File: src/rtl/prog_seq_pkg.sv
// Shared types and constants for program_sequencer and its instruction store.
package prog_seq_pkg;

  // Default instruction width; matches simple_processor program_in.
  localparam int unsigned INSTR_W_DEFAULT = 23;

  typedef logic [INSTR_W_DEFAULT-1:0] instr_t;

  typedef enum logic [2:0] {
    StIdle,
    StReady,
    StXfer,
    StStart,
    StRun,
    StDone
  } prog_seq_state_t;

endpackage

File: src/rtl/prog_seq_store.sv
// Instruction store: DEPTH x DATA_W register array, one synchronous write port,
// one asynchronous read port. Contents are not reset; prog_len qualifies validity.
module prog_seq_store #(
  parameter int unsigned DATA_W = 23,
  parameter int unsigned DEPTH  = 16,
  parameter int unsigned AW     = 4
) (
  input  logic              i_clk,
  input  logic              i_we,
  input  logic [AW-1:0]     i_waddr,
  input  logic [DATA_W-1:0] i_wdata,
  input  logic [AW-1:0]     i_raddr,
  output logic [DATA_W-1:0] o_rdata
);

  logic [DATA_W-1:0] r_mem [DEPTH];

  // Capture one host instruction per accepted load.
  always_ff @(posedge i_clk) begin
    if (i_we) begin
      r_mem[i_waddr] <= i_wdata;
    end
  end

  assign o_rdata = r_mem[i_raddr];

endmodule

File: src/rtl/program_sequencer.sv
// Sequencing controller in front of simple_processor: buffers a host program,
// streams it into the processor on request, pulses start and waits for done.
// Optional watchdog on the RUN state is enabled by defining PROG_SEQ_TIMEOUT_EN.
module program_sequencer
  import prog_seq_pkg::*;
#(
  parameter int unsigned INSTR_W        = INSTR_W_DEFAULT,
  parameter int unsigned DEPTH          = 16,
  parameter int unsigned CNT_W          = 5,
  parameter int unsigned TIMEOUT_CYCLES = 1024
) (
  input  logic               i_clk,
  input  logic               i_reset,
  input  logic               i_clear,
  input  logic               i_load_valid,
  input  logic [INSTR_W-1:0] i_load_instr,
  input  logic               i_load_last,
  output logic               o_load_ready,
  input  logic               i_run_req,
  output logic               o_proc_write,
  output logic [INSTR_W-1:0] o_proc_instr,
  output logic               o_proc_start,
  input  logic               i_proc_done,
  output logic [CNT_W-1:0]   o_prog_len,
  output logic               o_seq_ready,
  output logic               o_done,
  output logic               o_trunc,
  output logic               o_timeout
);

  localparam int unsigned    AW       = (DEPTH > 1) ? $clog2(DEPTH) : 1;
  localparam logic [CNT_W-1:0] DepthLen = CNT_W'(DEPTH);

  prog_seq_state_t    r_state, w_state_next;
  logic [CNT_W-1:0]   r_prog_len, w_prog_len_next;
  logic [CNT_W-1:0]   r_rd_ptr, w_rd_ptr_next;
  logic               r_trunc, w_trunc_next;
  logic               r_load_ready, r_seq_ready, r_proc_write, r_proc_start, r_done;
  logic               w_proc_write_next, w_proc_start_next, w_done_next;
  logic [INSTR_W-1:0] r_proc_instr, w_proc_instr_next;
  logic               w_accept;
  logic [AW-1:0]      w_rd_addr;
  logic [INSTR_W-1:0] w_rd_data;

`ifdef PROG_SEQ_TIMEOUT_EN
  localparam int unsigned TW = $clog2(TIMEOUT_CYCLES + 1);
  logic [TW-1:0] r_tmo_cnt, w_tmo_cnt_next;
  logic          r_timeout, w_timeout_next;
`else
  logic w_unused_tmo;
  assign w_unused_tmo = (TIMEOUT_CYCLES == 0);
`endif

  // Read address is 0 on the READY->XFER edge so the first word is ready immediately.
  assign w_rd_addr = (r_state == StXfer) ? r_rd_ptr[AW-1:0] : '0;

  prog_seq_store #(
    .DATA_W (INSTR_W),
    .DEPTH  (DEPTH),
    .AW     (AW)
  ) u_store (
    .i_clk   (i_clk),
    .i_we    (w_accept),
    .i_waddr (r_prog_len[AW-1:0]),
    .i_wdata (i_load_instr),
    .i_raddr (w_rd_addr),
    .o_rdata (w_rd_data)
  );

  // Next-state, counters, flags and next values of the registered outputs.
  always_comb begin
    w_state_next      = r_state;
    w_prog_len_next   = r_prog_len;
    w_rd_ptr_next     = r_rd_ptr;
    w_trunc_next      = r_trunc;
    w_proc_write_next = 1'b0;
    w_proc_instr_next = '0;
    w_proc_start_next = 1'b0;
    w_done_next       = 1'b0;
    w_accept          = 1'b0;
`ifdef PROG_SEQ_TIMEOUT_EN
    w_tmo_cnt_next    = r_tmo_cnt;
    w_timeout_next    = r_timeout;
`endif
    if (i_clear) begin
      w_state_next    = StIdle;
      w_prog_len_next = '0;
      w_rd_ptr_next   = '0;
      w_trunc_next    = 1'b0;
`ifdef PROG_SEQ_TIMEOUT_EN
      w_tmo_cnt_next  = '0;
      w_timeout_next  = 1'b0;
`endif
    end else begin
      unique case (r_state)
        StIdle: begin
          if (i_load_valid && r_load_ready) begin
            w_accept        = 1'b1;
            w_prog_len_next = r_prog_len + CNT_W'(1);
            if (i_load_last) begin
              w_state_next = StReady;
            end else if (r_prog_len == DepthLen - CNT_W'(1)) begin
              w_state_next = StReady;
              w_trunc_next = 1'b1;
            end
          end
        end
        StReady: begin
          if (i_run_req) begin
            // Entry 0 is emitted on this edge, so the pointer restarts at 1.
            w_state_next      = StXfer;
            w_proc_write_next = 1'b1;
            w_proc_instr_next = w_rd_data;
            w_rd_ptr_next     = CNT_W'(1);
          end
        end
        StXfer: begin
          if (r_rd_ptr == r_prog_len) begin
            w_state_next      = StStart;
            w_proc_start_next = 1'b1;
          end else begin
            w_proc_write_next = 1'b1;
            w_proc_instr_next = w_rd_data;
            w_rd_ptr_next     = r_rd_ptr + CNT_W'(1);
          end
        end
        StStart: begin
          w_state_next = StRun;
`ifdef PROG_SEQ_TIMEOUT_EN
          w_tmo_cnt_next = '0;
`endif
        end
        StRun: begin
          if (i_proc_done) begin
            w_state_next = StDone;
            w_done_next  = 1'b1;
`ifdef PROG_SEQ_TIMEOUT_EN
          end else if (r_tmo_cnt == TW'(TIMEOUT_CYCLES - 1)) begin
            w_state_next   = StReady;
            w_timeout_next = 1'b1;
          end else begin
            w_tmo_cnt_next = r_tmo_cnt + TW'(1);
`endif
          end
        end
        StDone: begin
          w_state_next = StReady;
        end
        default: begin
          w_state_next = StIdle;
        end
      endcase
    end
  end

  // State, counters, flags and all outputs registered; reset dominates clear.
  always_ff @(posedge i_clk) begin
    if (i_reset) begin
      r_state      <= StIdle;
      r_prog_len   <= '0;
      r_rd_ptr     <= '0;
      r_trunc      <= 1'b0;
      r_load_ready <= 1'b1;
      r_seq_ready  <= 1'b0;
      r_proc_write <= 1'b0;
      r_proc_instr <= '0;
      r_proc_start <= 1'b0;
      r_done       <= 1'b0;
    end else begin
      r_state      <= w_state_next;
      r_prog_len   <= w_prog_len_next;
      r_rd_ptr     <= w_rd_ptr_next;
      r_trunc      <= w_trunc_next;
      r_load_ready <= (w_state_next == StIdle);
      r_seq_ready  <= (w_state_next == StReady);
      r_proc_write <= w_proc_write_next;
      r_proc_instr <= w_proc_instr_next;
      r_proc_start <= w_proc_start_next;
      r_done       <= w_done_next;
    end
  end

`ifdef PROG_SEQ_TIMEOUT_EN
  // Watchdog counter and sticky timeout flag.
  always_ff @(posedge i_clk) begin
    if (i_reset) begin
      r_tmo_cnt <= '0;
      r_timeout <= 1'b0;
    end else begin
      r_tmo_cnt <= w_tmo_cnt_next;
      r_timeout <= w_timeout_next;
    end
  end
  assign o_timeout = r_timeout;
`else
  assign o_timeout = 1'b0;
`endif

  assign o_load_ready = r_load_ready;
  assign o_seq_ready  = r_seq_ready;
  assign o_proc_write = r_proc_write;
  assign o_proc_instr = r_proc_instr;
  assign o_proc_start = r_proc_start;
  assign o_done       = r_done;
  assign o_prog_len   = r_prog_len;
  assign o_trunc      = r_trunc;

endmodule

File: config.mk
export PLATFORM = ihp-sg13g2
export DESIGN_NAME = program_sequencer
export DESIGN_NICKNAME = d
export VERILOG_FILES = /design/src/rtl/prog_seq_pkg.sv /design/src/rtl/prog_seq_store.sv /design/src/rtl/program_sequencer.sv
export SDC_FILE = /design/constraint.sdc
export NUM_CORES = 1
export LEC_CHECK = 0
export ABC_AREA = 1
export ABC_CLOCK_PERIOD_IN_PS = 3200
export BUFFER_PORTS_ARGS = -buffer_cell sg13g2_buf_2
export CAP_MARGIN = 20
export CELL_PAD_IN_SITES_DETAIL_PLACEMENT = 1
export CELL_PAD_IN_SITES_GLOBAL_PLACEMENT = 1
export CORE_MARGIN = 20
export CORE_UTILIZATION = 45
export CTS_CLUSTER_SIZE = 4
export DETAILED_ROUTE_END_ITERATION = 8
export PLACE_DENSITY_LB_ADDON = 0.1
export SKIP_LAST_GASP = 1
export SLEW_MARGIN = 20
export SYNTH_ARGS = -nofsm -noshare
export SYNTH_HDL_FRONTEND = slang
export SYNTH_SLANG_ARGS = --single-unit
File: constraint.sdc
create_clock -name i_clk -period 3.2 [get_ports i_clk]
set_clock_uncertainty 0.05 [all_clocks]
set_input_delay 0 -clock i_clk [delete_from_list [all_inputs] [get_ports i_clk]]
set_output_delay 0 -clock i_clk [all_outputs]
set_load 0.05 [all_outputs]
# After elaboration in Yosys (flattened, before gate mapping)
# Memories as Yosys holds them, arrays and structs flattened.
# Cells that the tools add are included.
# totals
ff_bits	42
ram_bits	368
in_bits	30
out_inout_bits	35
word_cells	61
mem_count	1
# op_classes
addsub	2
n_eq_ne	10
muxes	25
bitwise	3
n_reduce_logical	10
# memory_table
name	words	word_bits	read_ports	rd_clocked_by_memory_dff	write_ports	line	text
u_store.r_mem	16	23	1	0	1	prog_seq_store.sv:16	logic [DATA_W-1:0] r_mem [DEPTH];
# ops
operator	count
two-way mux 23 bit	2
one-hot mux 23 bit (2 select lines)	1
two-way mux 3 bit	7
one-hot mux 3 bit (6 select lines)	1
adder 5 x 1 -> 5 bit, second input constant	2
two-way mux 5 bit	2
one-hot mux 5 bit (2 select lines)	1
two-way mux 1 bit	9
equality test 3 x 1 -> 1 bit, second input constant	2
equality test 3 x 2 -> 1 bit, second input constant	2
equality test 3 bit, second input constant	2
zero test 3 bit	2
OR reduction 3 bit	2
equality test 5 x 4 -> 1 bit, second input constant	1
equality test 5 bit	1
two-way mux 4 bit	1
!= test 2 bit, second input constant	2
AND reduction 4 bit	1
NOT 1 bit	3
AND reduction 3 bit	1
one-hot mux 1 bit (2 select lines)	1
AND reduction 2 bit	1
nonzero test 2 bit	1
OR reduction 2 bit	1
logical AND 1 bit	1

# Depth between registers and ports, before layout
# Gate-level depths: netlist of run 1.
# depth
ltp_word	7
mapped_depth	14
depth_no_buf	11

# Cells and area by module
# Synthesis of run 1 repeated with hierarchy kept, for this count alone.
# unflattened
hier_cells	2371
hier_area_um2	38661.2
# by_module_without_submodules
module	n_inst	cells_each	area_each_um2	seq_area_each_um2
prog_seq_store	1	2197	35426.2	18027.9
program_sequencer	1	174	3235.1	2057.5

# Worst setup path after synthesis of run 1
# OpenSTA, ideal clock, no wires.
# synth_path
path_type	reg-to-reg
from	register r_prog_len[1], in the netlist o_prog_len[1]
to	register r_proc_instr[0], in the netlist o_proc_instr[0]
setup_ps	119
arrival_ps	1182
required_ps	3031
slack_ps	1849
path_stages_with_launch	13
path_buffers	4
period_less_slack_ps	1351
cell_sequence	dfrbpq_1 buf_1 xnor2_1 nand3_1 nor2_1 nand2b_1 nand2_1 buf_4 nor2_2 buf_4 buf_8 nand2_1 nor2_1
# synth_between
elab_chain_cells	3
# synth_lines
item	line	text
start, declared	program_sequencer.sv:35	logic [CNT_W-1:0] r_prog_len, w_prog_len_next;
start signal, assigned	program_sequencer.sv:171	r_prog_len <= w_prog_len_next;
equality test 5 bit	program_sequencer.sv:118	if (r_rd_ptr == r_prog_len) begin
two-way mux 23 bit	program_sequencer.sv:118	
one-hot mux 23 bit (2 select lines)	program_sequencer.sv:95	unique case (r_state)
end signal, assigned	program_sequencer.sv:177	r_proc_instr <= w_proc_instr_next;
end, declared	program_sequencer.sv:40	logic [INSTR_W-1:0] r_proc_instr, w_proc_instr_next;
# No other way between the ends.
# A chain may end at the register's enable or synchronous reset.

# Final worst setup path of run 1
# layout_path
from	register r_state[0]
to	memory u_store.r_mem[2][8]
# layout_between
elab_chain_cells	5
# layout_lines
item	line	text
start, declared	program_sequencer.sv:34	prog_seq_state_t r_state, w_state_next;
start signal, assigned	program_sequencer.sv:159	r_state <= StIdle;
start signal, assigned	program_sequencer.sv:170	r_state <= w_state_next;
zero test 3 bit	program_sequencer.sv:95	
two-way mux 1 bit	program_sequencer.sv:95	
two-way mux 1 bit	program_sequencer.sv:85	if (i_clear) begin
two-way mux 1 bit	prog_seq_store.sv:20	if (i_we) begin
two-way mux 1 bit (not written as such)	prog_seq_store.sv:21	r_mem[i_waddr] <= i_wdata;
end, declared	prog_seq_store.sv:16	
# No other way between the ends.

==> impl_results.md, run 1 <==
* Status: finished, violations left
* Failing checks: max-fanout violations
* Pre-CTS setup slack at 1040 ps
* Worst Tran Pin Value at 747 ps
* HP Class: input port to flop
* Drt pass-1 iters at 5
* Root Buffer: buf_16
* DR iter-0 viols at 848
* Final setup margin at 1050 ps
* Starting density of the core at 0.461
* Final Hold Violating Endpoints at 0
* Reg area at 20100 um^2
* Design Power at 0.0157 W
* Tap Cells at 0
* WL per Instance at 29.0 um
* Area delta synth->final at 24.2%
* Required time worst endpoint at 3350 ps
* Final setup TNS at 0 ps
* Most frequent cells in the layout: nand2_1, dfrbpq_1, tiehi, o21ai_1, buf_1
* Post-synthesis area per instance at 15.4 um^2
* Dpl cell area at 40600 um^2
* Core area at 82100 um^2
* Worst-Skew Late Latency at 350 ps
* Total number of vias at 17.9k
* # DRC at 0
* H-tree depth at 4
* Area of the multi-input gates at 14200 um^2
* Minimum clock period at 2150 ps
* GP Congestion at 0.490
* Critical path peak fanout at 8
* Chip Height at 330 um
* CP Cell Sequence: nor2_2, nor2b_2, nand2_2, inv_2, nand3_1, buf_2, buf_1, o21ai_1
* GR Util Metal4 at 0.000549
* Postcts setup bufs at 0
* CTS clk-pin slew, worst paths at 20 ps
* Via density at 5.69
* Most Crowded Layer GR: Metal2
* Post-route ant nets at 0
* # rows at 75
* CTS sink count at 410
* Metal3 usage at 0.181
* Commonest non-fill, non-tap cell in the layout: nand2_1
* Routed Wire Length at 91.4 mm
* Post-route cell area at 46900 um^2
* Deepest clock path buffer count at 3
* CP Launch Type: flop
* DIE WIDTH at 330 um
* Pins over their fanout limit at 1
* Num CTS Buffers at 120
* FF+latch count, synth at 410
* WHS at 61.5 ps
* Final setup viols at 0
* Antenna Cells at 0
* Port Buffer Count at 63
* Boundary pin count at 65
* Sequential fraction of the synthesis area at 0.531
* Post-layout nets at 3176
* Final worst-path cycle share at 0.673
* Number of max-cap violations at 0
* Warnings, synthesis at 1
* Hpwl dp at 66.8 mm
* RSZ-0062 raised after global routing: no
* Mapped Cells at 2449
* First-pass GRT wire length at 138 mm
* Pwr Density at 334 nW/um^2
* GR Util Metal2 at 0.268
* Die footprint at 109000 um^2
* Max-slew violations at 0
* Synth Flop Type: dfrbpq_1
* Crit. End Element: flop
* WP data arrival at 2310 ps
* Yosys cell types at 26
* CTS tree: done
* Total grt overflow at 0
* Share of cells above drive strength 1 at 0.0789
* Synthesized cell area at 37800 um^2
* Max stage delay on crit path at 610 ps
* Worst vdd ir at 15.7 mV
* Vias in the first global route at 18.8k
* Largest net degree at the start of global routing at 17
* Worst path slowest cell: nand3_1
* Peak Freq at 0.464 GHz
* Max-slew headroom at 0.702
* Kind of critical path: flop to flop
* Initial antenna violation count at 0
* Fill cells at 5517
* P_leak at 2180 nW
* Gr usage total at 0.110
-- what timing repair did --
action | CTS | global route
endpoints found under the setup margin | 0 | 0
gates resized for setup | 0 | 0
hold endpoints to repair | 80 | 2
hold buffers | 28 | 1
-- cell type report --
| cell class | count | share of cell area |
|---|---|---|
| clock buffers | 129 | 0.125 |
| inverters | 121 | 0.0146 |
| multi-input cells | 1713 | 0.303 |
| flip-flops and latches | 410 | 0.428 |
| repair buffers | 369 | 0.0660 |
| tie cells | 411 | 0.0635 |
| clock inverters | 1 | 0.000155 |
-- logic make-up (layout without fill, tap and decap cells) --
group / count (synthesis) / after routing / share of synthesized area
DFF: 410 / 410 / 0.531
AOI/OAI and AO/OA: 470 / 470 / 0.113
other: 2 / 411 / 0.000384
xor gates and xnor gates: 5 / 5 / 0.00192
buffers and inverters: 324 / 620 / 0.0915
and+or+nand+nor: 1238 / 1238 / 0.262
-- worst paths after layout --
check                                      start                              to  slack (ps)  cells past startpoint
setup reg to reg           r_state[0]$_SDFF_PP0_   u_store.r_mem[2][8]$_DFFE_PP_        1050                      8
hold reg to reg   u_store.r_mem[5][19]$_DFFE_PP_  u_store.r_mem[5][19]$_DFFE_PP_         230                      2
setup / recovery           r_state[0]$_SDFF_PP0_   u_store.r_mem[2][8]$_DFFE_PP_        1050                      8
hold / removal                  i_load_instr[22]  u_store.r_mem[6][22]$_DFFE_PP_          60                      4
-- metrics by stage --
stage	util	instances
final	0.572	3154
after global routing	0.572	3154
after global placement	0.495	2995
after detailed placement	0.495	2995
after CTS	0.572	3153
after floorplan	-	2858
-- where the power goes --
group / total, W / switching (W) / internal [W]
combinational: 0.000462 / 0.000286 / 0.000175
sequential: 0.00723 / 0.0000576 / 0.00718
clock: 0.00797 / 0.00214 / 0.00582
-- sequential cells by signal, indices dropped and copies added (netlist names) --
| register | count |
|---|---|
| u_store.r_mem | 368 |
| o_proc_instr | 23 |
| o_prog_len | 5 |
| r_rd_ptr | 5 |
| r_state | 3 |
| o_done | 1 |
| o_load_ready | 1 |
| o_proc_start | 1 |
| o_proc_write | 1 |
| o_seq_ready | 1 |
| o_trunc | 1 |
-- cell usage after synthesis (7+ instances only) --
| cell type | n | share of area |
|---|---|---|
| nor2_2 | 7 | 0.0020 |
| nor3_1 | 9 | 0.0022 |
| buf_8 | 27 | 0.017 |
| inv_1 | 113 | 0.016 |
| nand2_2 | 24 | 0.0069 |
| nor2_1 | 203 | 0.039 |
| buf_4 | 83 | 0.032 |
| a21oi_1 | 97 | 0.023 |
| nand3_1 | 182 | 0.044 |
| o21ai_1 | 372 | 0.089 |
| dfrbpq_1 | 410 | 0.53 |
| nor2b_1 | 23 | 0.0055 |
| nand2_1 | 583 | 0.11 |
| buf_1 | 53 | 0.010 |
| buf_2 | 35 | 0.0084 |
| nand2b_1 | 199 | 0.048 |
-- routing by layer --
| layer | wire length (um) | part of all wire |
|---|---|---|
| Metal3 | 41100 | 0.45 |
| Metal2 | 48600 | 0.53 |
| Metal4 | 1660 | 0.018 |
| Metal5 | 2 | 0.000022 |
-- critical path: cells and delay by family, from the launching register on --
kind / cells / cell delay (ps)
AOI/OAI and AO/OA: 1 / 140
buffers and inverters: 3 / 600
DFF: 1 / 220
and+or+nand+nor: 4 / 1010
Power figures use the tool's default switching activity.
==> run 2, diff against run 1 <==
--- a/config.mk
+++ b/config.mk
@@ -5,8 +5,8 @@
 export SDC_FILE = /design/constraint.sdc
 export NUM_CORES = 1
 export LEC_CHECK = 0
-export ABC_AREA = 1
-export ABC_CLOCK_PERIOD_IN_PS = 3200
+export ABC_AREA = 0
+export ABC_CLOCK_PERIOD_IN_PS = 1800
 export BUFFER_PORTS_ARGS = -buffer_cell sg13g2_buf_2
 export CAP_MARGIN = 20
 export CELL_PAD_IN_SITES_DETAIL_PLACEMENT = 1
==> constraint.sdc (replaced) <==
create_clock -name i_clk -period 1.8 [get_ports i_clk]
set_clock_uncertainty 0.05 [all_clocks]
set_input_delay 0 -clock i_clk [delete_from_list [all_inputs] [get_ports i_clk]]
set_output_delay 0 -clock i_clk [all_outputs]
set_load 0.05 [all_outputs]
==> impl_results.md, run 2 <==
* Status: finished, violations left
* Failing checks: max-fanout violations
* Largest register FFs at 368
* Worst Tran Pin Value at 355 ps
* Reg2Reg Depth at 9
* Final setup TNS at 0 ps
* Critical path peak fanout at 7
* H-tree depth at 4
* Minimum clock period at 1740 ps
* RSZ-0062 raised after global routing: yes
* Post-route ant nets at 0
* Most frequent cells in the layout: mux2_1, dfrbpq_1, tiehi, buf_1, buf_16
* Area delta synth->final at 29.0%
* CTS sink count at 410
* Top reg by flops: u_store.r_mem
* Final setup viols at 0
* Port Buffer Count at 63
* Gr usage total at 0.0990
* Largest net degree at the start of global routing at 17
* Worst vdd ir at 12.5 mV
* Vias in the first global route at 15.3k
* Mux contribution to synthesized area at 0.229
* Reg2Reg Launch Point: r_state[0]$_SDFF_PP0_
* Antenna Cells at 0
* P_leak at 2210 nW
* Pwr Density at 600 nW/um^2
* Post-synthesis area per instance at 22.0 um^2
* Peak Freq at 0.575 GHz
* Worst-Skew Late Latency at 330 ps
* Initial antenna violation count at 0
* HP Class: input port to flop
* Routed wl Metal3 at 35.8 mm
* Post-layout nets at 2370
* Wire length on Metal2 at 41.1 mm
* Die footprint at 104000 um^2
* Number of max-cap violations at 0
* Max-slew headroom at 0.859
* Starting density of the core at 0.456
* Via density at 5.82
* Synthesized cell area at 36000 um^2
* Boundary pin count at 65
* Crit. Startpoint: r_state[0]$_SDFF_PP0_
* Max-slew violations at 0
* # DRC at 0
* Area share of the largest cell type after synthesis at 0.557
* Share of cells above drive strength 1 at 0.134
* Xor/xnor cell area share of the yosys netlist at 0.00443
* FF+latch count, synth at 410
* Pre-CTS setup slack at -56.0 ps
* RR Endpoint: u_store.r_mem[6][9]$_DFFE_PP_
* Top cells by count, synth: mux2_1, dfrbpq_1, buf_1
* Tap Cells at 0
* CP Launch Type: flop
* First-pass GRT wire length at 118 mm
* Chip Height at 323 um
* Design Power at 0.0279 W
* Final setup margin at 61.0 ps
* Top Layer Used: Metal4
* Hpwl dp at 56.6 mm
* Simple-gate share of the synthesized area at 0.0613
* WL Metal4 at 992 um
* Synth Flop Type: dfrbpq_1
* Post-synth top area cell: dfrbpq_1
* Drt pass-1 iters at 4
* Root Buffer: buf_16
* Required time worst endpoint at 1960 ps
* CTS tree: done
* Compound-cell area share of the yosys netlist at 0.0862
* Routed Wire Length at 77.9 mm
* Synth area leaders: dfrbpq_1, mux2_1, a21oi_1
* DIE WIDTH at 323 um
* Total grt overflow at 0
* Mapped Cells at 1641
* Deepest clock path buffer count at 3
* DP Cell Count at 2181
* DR iter-0 viols at 548
* Yosys cell types at 37
* WP data arrival at 1900 ps
* CTS clk-pin slew, worst paths at 20 ps
* Commonest non-fill, non-tap cell in the layout: mux2_1
* Final worst-path cycle share at 0.966
* Warnings, synthesis at 1
* Num CTS Buffers at 120
* Largest family of logic cells by synthesized area: multiplexers
* # rows at 74
* WL per Instance at 33.2 um
* Kind of critical path: flop to flop
* Core area at 79100 um^2
* Final Hold Violating Endpoints at 0
* GP Congestion at 0.466
* Pins over their fanout limit at 1
* Sequential fraction of the synthesis area at 0.557
* Critical Path End: u_store.r_mem[6][9]$_DFFE_PP_
* Total number of vias at 13.7k
* Fin cells at 2348
* Most frequent cell after synthesis: mux2_1
* Crit. End Element: flop
* Reg2reg setup slack at 60 ps
## run 2: cell types whose count changed in the layout (fill, tap and decap cells not counted), moves of 108 or more
cell | previous run | this run
nor2_1 | 203 | 76
nand2b_1 | 199 | 29
buf_1 | 263 | 155
o21ai_1 | 372 | 85
nand3_1 | 182 | 8
mux2_1 | 0 | 428
nand2_1 | 583 | 21
## run 2: per-stage QoR
step / util / hold slack [ps] / instance area (um^2)
finish: 0.588 / 179 / 46500
global route: 0.588 / 132 / 46500
CTS: 0.586 / 124 / 46400
detailed placement: 0.505 / 145 / 40000
global placement: 0.505 / 142 / 40000
floorplan: - / 53.0 / 39000
## run 2: per-layer routing
layer | vias to the layer above | global-route usage
Metal4 | 0 | 0
Metal5 | - | 0
Metal3 | 155 | 0.166
Metal1 | 7162 | -
Metal2 | 6344 | 0.236
## run 2: layout make-up
class                   instances  area [um^2]
flip-flops and latches        410        20100
fillers                      4575        32600
clock buffers                 129         5850
multi-input cells             996        13700
tie cells                     411         2980
inverters                      43          236
repair buffers                358         3570
clock inverters                 1         7.26
## run 2: critical path, cell delays in order, from the launching register on
cell      delay (ps)
dfrbpq_1         230
nor2_2           120
nand4_1          160
buf_2            160
nor3_2           110
buf_2            130
nand3_1          170
buf_4            180
buf_2            160
mux2_1           160
## run 2: how the worst min path moves through the flow
stage / start / endpoint / slack [ps] / cells after the start
2_1_floorplan: i_proc_done / o_done$_SDFF_PP0_ / 50 / 2
3_3_place_gp: i_proc_done / o_done$_SDFF_PP0_ / 140 / 3
3_5_place_dp: i_proc_done / o_done$_SDFF_PP0_ / 150 / 3
4_1_cts: i_load_instr[0] / u_store.r_mem[5][0]$_DFFE_PP_ / 120 / 3
5_1_grt: i_load_instr[0] / u_store.r_mem[5][0]$_DFFE_PP_ / 130 / 3
6_report: i_load_instr[0] / u_store.r_mem[5][0]$_DFFE_PP_ / 180 / 3
## run 2: where the power goes
part | switching, W | internal, W
sequential | 0.000129 | 0.0128
combinational | 0.000443 | 0.000412
clock | 0.00377 | 0.0103
## run 2: what timing repair did
action | in CTS | in global routing
hold endpoints to repair | 232 | 0
pin swaps | 2 | 3
hold buffers | 31 | 0
setup buffers | 2 | 4
gates resized for setup | 3 | 22
setup endpoints to repair | 26 | 241
## run 2: kinds of logic (layout without fill, tap and decap cells)
kind of cell    count (synthesis)  in the layout
buf+inv                       233            531
mux                           441            441
xor+xnor                       11             11
compound gates                295            295
other cells                     2            411
simple gates                  249            249
flops                         410            410
==> run 3, diff against run 2 <==
--- a/config.mk
+++ b/config.mk
@@ -20,4 +20,5 @@
 export SLEW_MARGIN = 20
 export SYNTH_ARGS = -nofsm -noshare
 export SYNTH_HDL_FRONTEND = slang
+export SYNTH_HIERARCHICAL = 1
 export SYNTH_SLANG_ARGS = --single-unit
==> impl_results.md, run 3 <==
* RSZ-0062 raised after global routing: yes
* Post-synth top area cell: dfrbpq_1
* Largest register FFs at 368
* Crit. End Element: flop
* Synthesized cell area at 33900 um^2
* Worst Tran Pin Value at 440 ps
* Num CTS Buffers at 120
* CP Launch Type: flop
* Most frequent cell after synthesis: dfrbpq_1
* Flop pwr share at 0.466
* DR iter-0 viols at 332
* Max-slew headroom at 0.824
* Failing checks: max-fanout violations
* Via density at 5.76
* Number of max-cap violations at 0
* Starting density of the core at 0.461
* FF+latch count, synth at 410
* Mapped Cells at 1211
* Hpwl dp at 46.1 mm
* Worst path slowest cell: dfrbpq_1
* Yosys cell types at 38
* Gate power share at 0.029
* Minimum clock period at 1680 ps
* Die footprint at 99000 um^2
* Critical path peak fanout at 5
* Drt pass-1 iters at 4
* Antenna Cells at 0
* Most Crowded Layer GR: Metal2
* Vias in the first global route at 12.7k
* P_leak at 2040 nW
* CP delay by family, top: simple AND/OR/NAND/NOR gates
* Clock share of power at 0.505
* # rows at 71
* Max-slew violations at 0
* Wire length on Metal2 at 35.4 mm
* First-pass GRT wire length at 97.6 mm
* Tap Cells at 0
* Boundary pin count at 65
* Gr usage total at 0.0863
* Core area at 73600 um^2
* Sequential fraction of the synthesis area at 0.592
* GR Util Metal4 at 0
* Largest net degree at the start of global routing at 17
* Status: finished, violations left
* Worst vdd ir at 19.9 mV
* Share of cells above drive strength 1 at 0.166
* Synth area leaders: dfrbpq_1, mux2_1, mux4_1
* GR Util Metal2 at 0.210
* Total number of vias at 11.0k
* Top cells by count, synth: dfrbpq_1, mux2_1, mux4_1
* Total grt overflow at 0
* Peak Freq at 0.597 GHz
* Warnings, synthesis at 4
* Crit path buf inv count at 2
* GP Congestion at 0.482
* Post-layout nets at 1932
* CTS tree: done
* Worst-Skew Late Latency at 420 ps
* WP data arrival at 1920 ps
* Post-synthesis area per instance at 28.0 um^2
* Most frequent cells in the layout: dfrbpq_1, tiehi, mux2_1, buf_16, buf_1
* Routed wl Metal3 at 29.2 mm
* Routed Wire Length at 65.0 mm
* Sw Ratio at 0.151
* Initial antenna violation count at 0
* Max stage delay on crit path at 190 ps
* Fin cells at 1910
* Final Hold Violating Endpoints at 0
* Int Pwr at 0.0235 W
* Area share of the largest cell type after synthesis at 0.592
* Port Buffer Count at 63
* H-tree depth at 4
* Synth Flop Type: dfrbpq_1
* WL per Instance at 34.1 um
* Pwr Density at 621 nW/um^2
* Metal3 usage at 0.142
* WL Metal4 at 495 um
* CTS clk-pin slew, worst paths at 20 ps
* Final setup margin at 125 ps
* Pre-CTS setup slack at 30.5 ps
* CTS sink count at 410
* Chip Height at 315 um
* Final setup viols at 0
* DIE WIDTH at 315 um
* Kind of critical path: flop to flop
* Root Buffer: buf_8
* WHS at 97.4 ps
* Final worst-path cycle share at 0.931
* Deepest clock path buffer count at 3
* CP Cell Sequence: nand3b_1, nor3_1, nor2b_2, nand2b_2, nor3_2, buf_4, buf_2, mux2_1
* DP Cell Count at 1745
* Required time worst endpoint at 2040 ps
* Pins over their fanout limit at 1
* HP Class: input port to flop
* Post-route ant nets at 0
* NetSw at 0.00418 W
* # DRC at 0
* Area delta synth->final at 31.6%
* Top reg by flops: u_store/r_mem
==> run 3: what timing repair did <==
| item | CTS | global route |
|---|---|---|
| pin swaps | 1 | 2 |
| resized for setup | 0 | 3 |
| hold buffers | 31 | 0 |
| setup buffers | 0 | 4 |
| hold endpoints to repair | 312 | 0 |
| endpoints found under the setup margin | 1 | 178 |
==> run 3: path summary, 6_finish.rpt <==
| kind | from | endpoint | slack (ps) | cells past startpoint |
|---|---|---|---|---|
| max | r_state[2]$_SDFF_PP0_ | u_store/r_mem[8][1]$_DFFE_PP_ | 120 | 8 |
| min | i_load_instr[15] | u_store/r_mem[8][15]$_DFFE_PP_ | 100 | 3 |
| max reg2reg | r_state[2]$_SDFF_PP0_ | u_store/r_mem[8][1]$_DFFE_PP_ | 120 | 8 |
| min reg2reg | u_store/r_mem[3][9]$_DFFE_PP_ | u_store/r_mem[3][9]$_DFFE_PP_ | 260 | 1 |
==> run 3: layout make-up <==
cell class	count	area, um^2
Fill cell	3941	28900
Sequential cell	410	20100
Multi-Input combinational cell	673	12300
Clock buffer	129	5830
Timing Repair Buffer	284	3410
Tie cell	411	2980
Inverter	2	10.9
Clock inverter	1	7.26
==> run 3: kinds of logic (layout without fill, tap and decap cells) <==
logic type,count (synthesis),after routing,share of synthesized area
AO/OA/AOI/OAI,64,64,0.0200
XOR/XNOR,10,10,0.00428
other,3,411,0.000642
buffers and inverters,125,416,0.0447
multiplexers,460,460,0.300
AND/OR/NAND/NOR,139,139,0.0382
flip-flops,410,410,0.592
==> run 3: routing by layer <==
metal | vias up | share of wire
Metal5 | - | 0.00017
Metal4 | 2 | 0.0076
Metal3 | 75 | 0.45
Metal2 | 5037 | 0.54
Metal1 | 5884 | -
==> run 3: per-stage QoR <==
stage	TNS (ps)	instance area, um^2	total power, W	utilization
after floorplan	0	36900	0.0136	-
after global placement	0	38200	0.0137	0.520
after detailed placement	0	38200	0.0137	0.520
after CTS	0	44600	0.0278	0.606
after global routing	-339	44700	0.0283	0.607
final	0	44700	0.0277	0.607
==> run 3: power by group through the flow <==
stage               Combinational (W)  Sequential, W  Clock, W
finish                       0.000796         0.0129    0.0140
global route                 0.000881         0.0129    0.0145
CTS                          0.000784         0.0129    0.0141
detailed placement           0.000737         0.0130         0
global placement             0.000726         0.0130         0
floorplan                    0.000590         0.0130         0
==> run 3: worst reg2reg max path, delay by kind of cell, from the launching register on <==
family	cells	stage delay [ps]
AND/OR/NAND/NOR	5	770
multiplexers	1	190
buffers and inverters	2	360
flip-flops	1	190
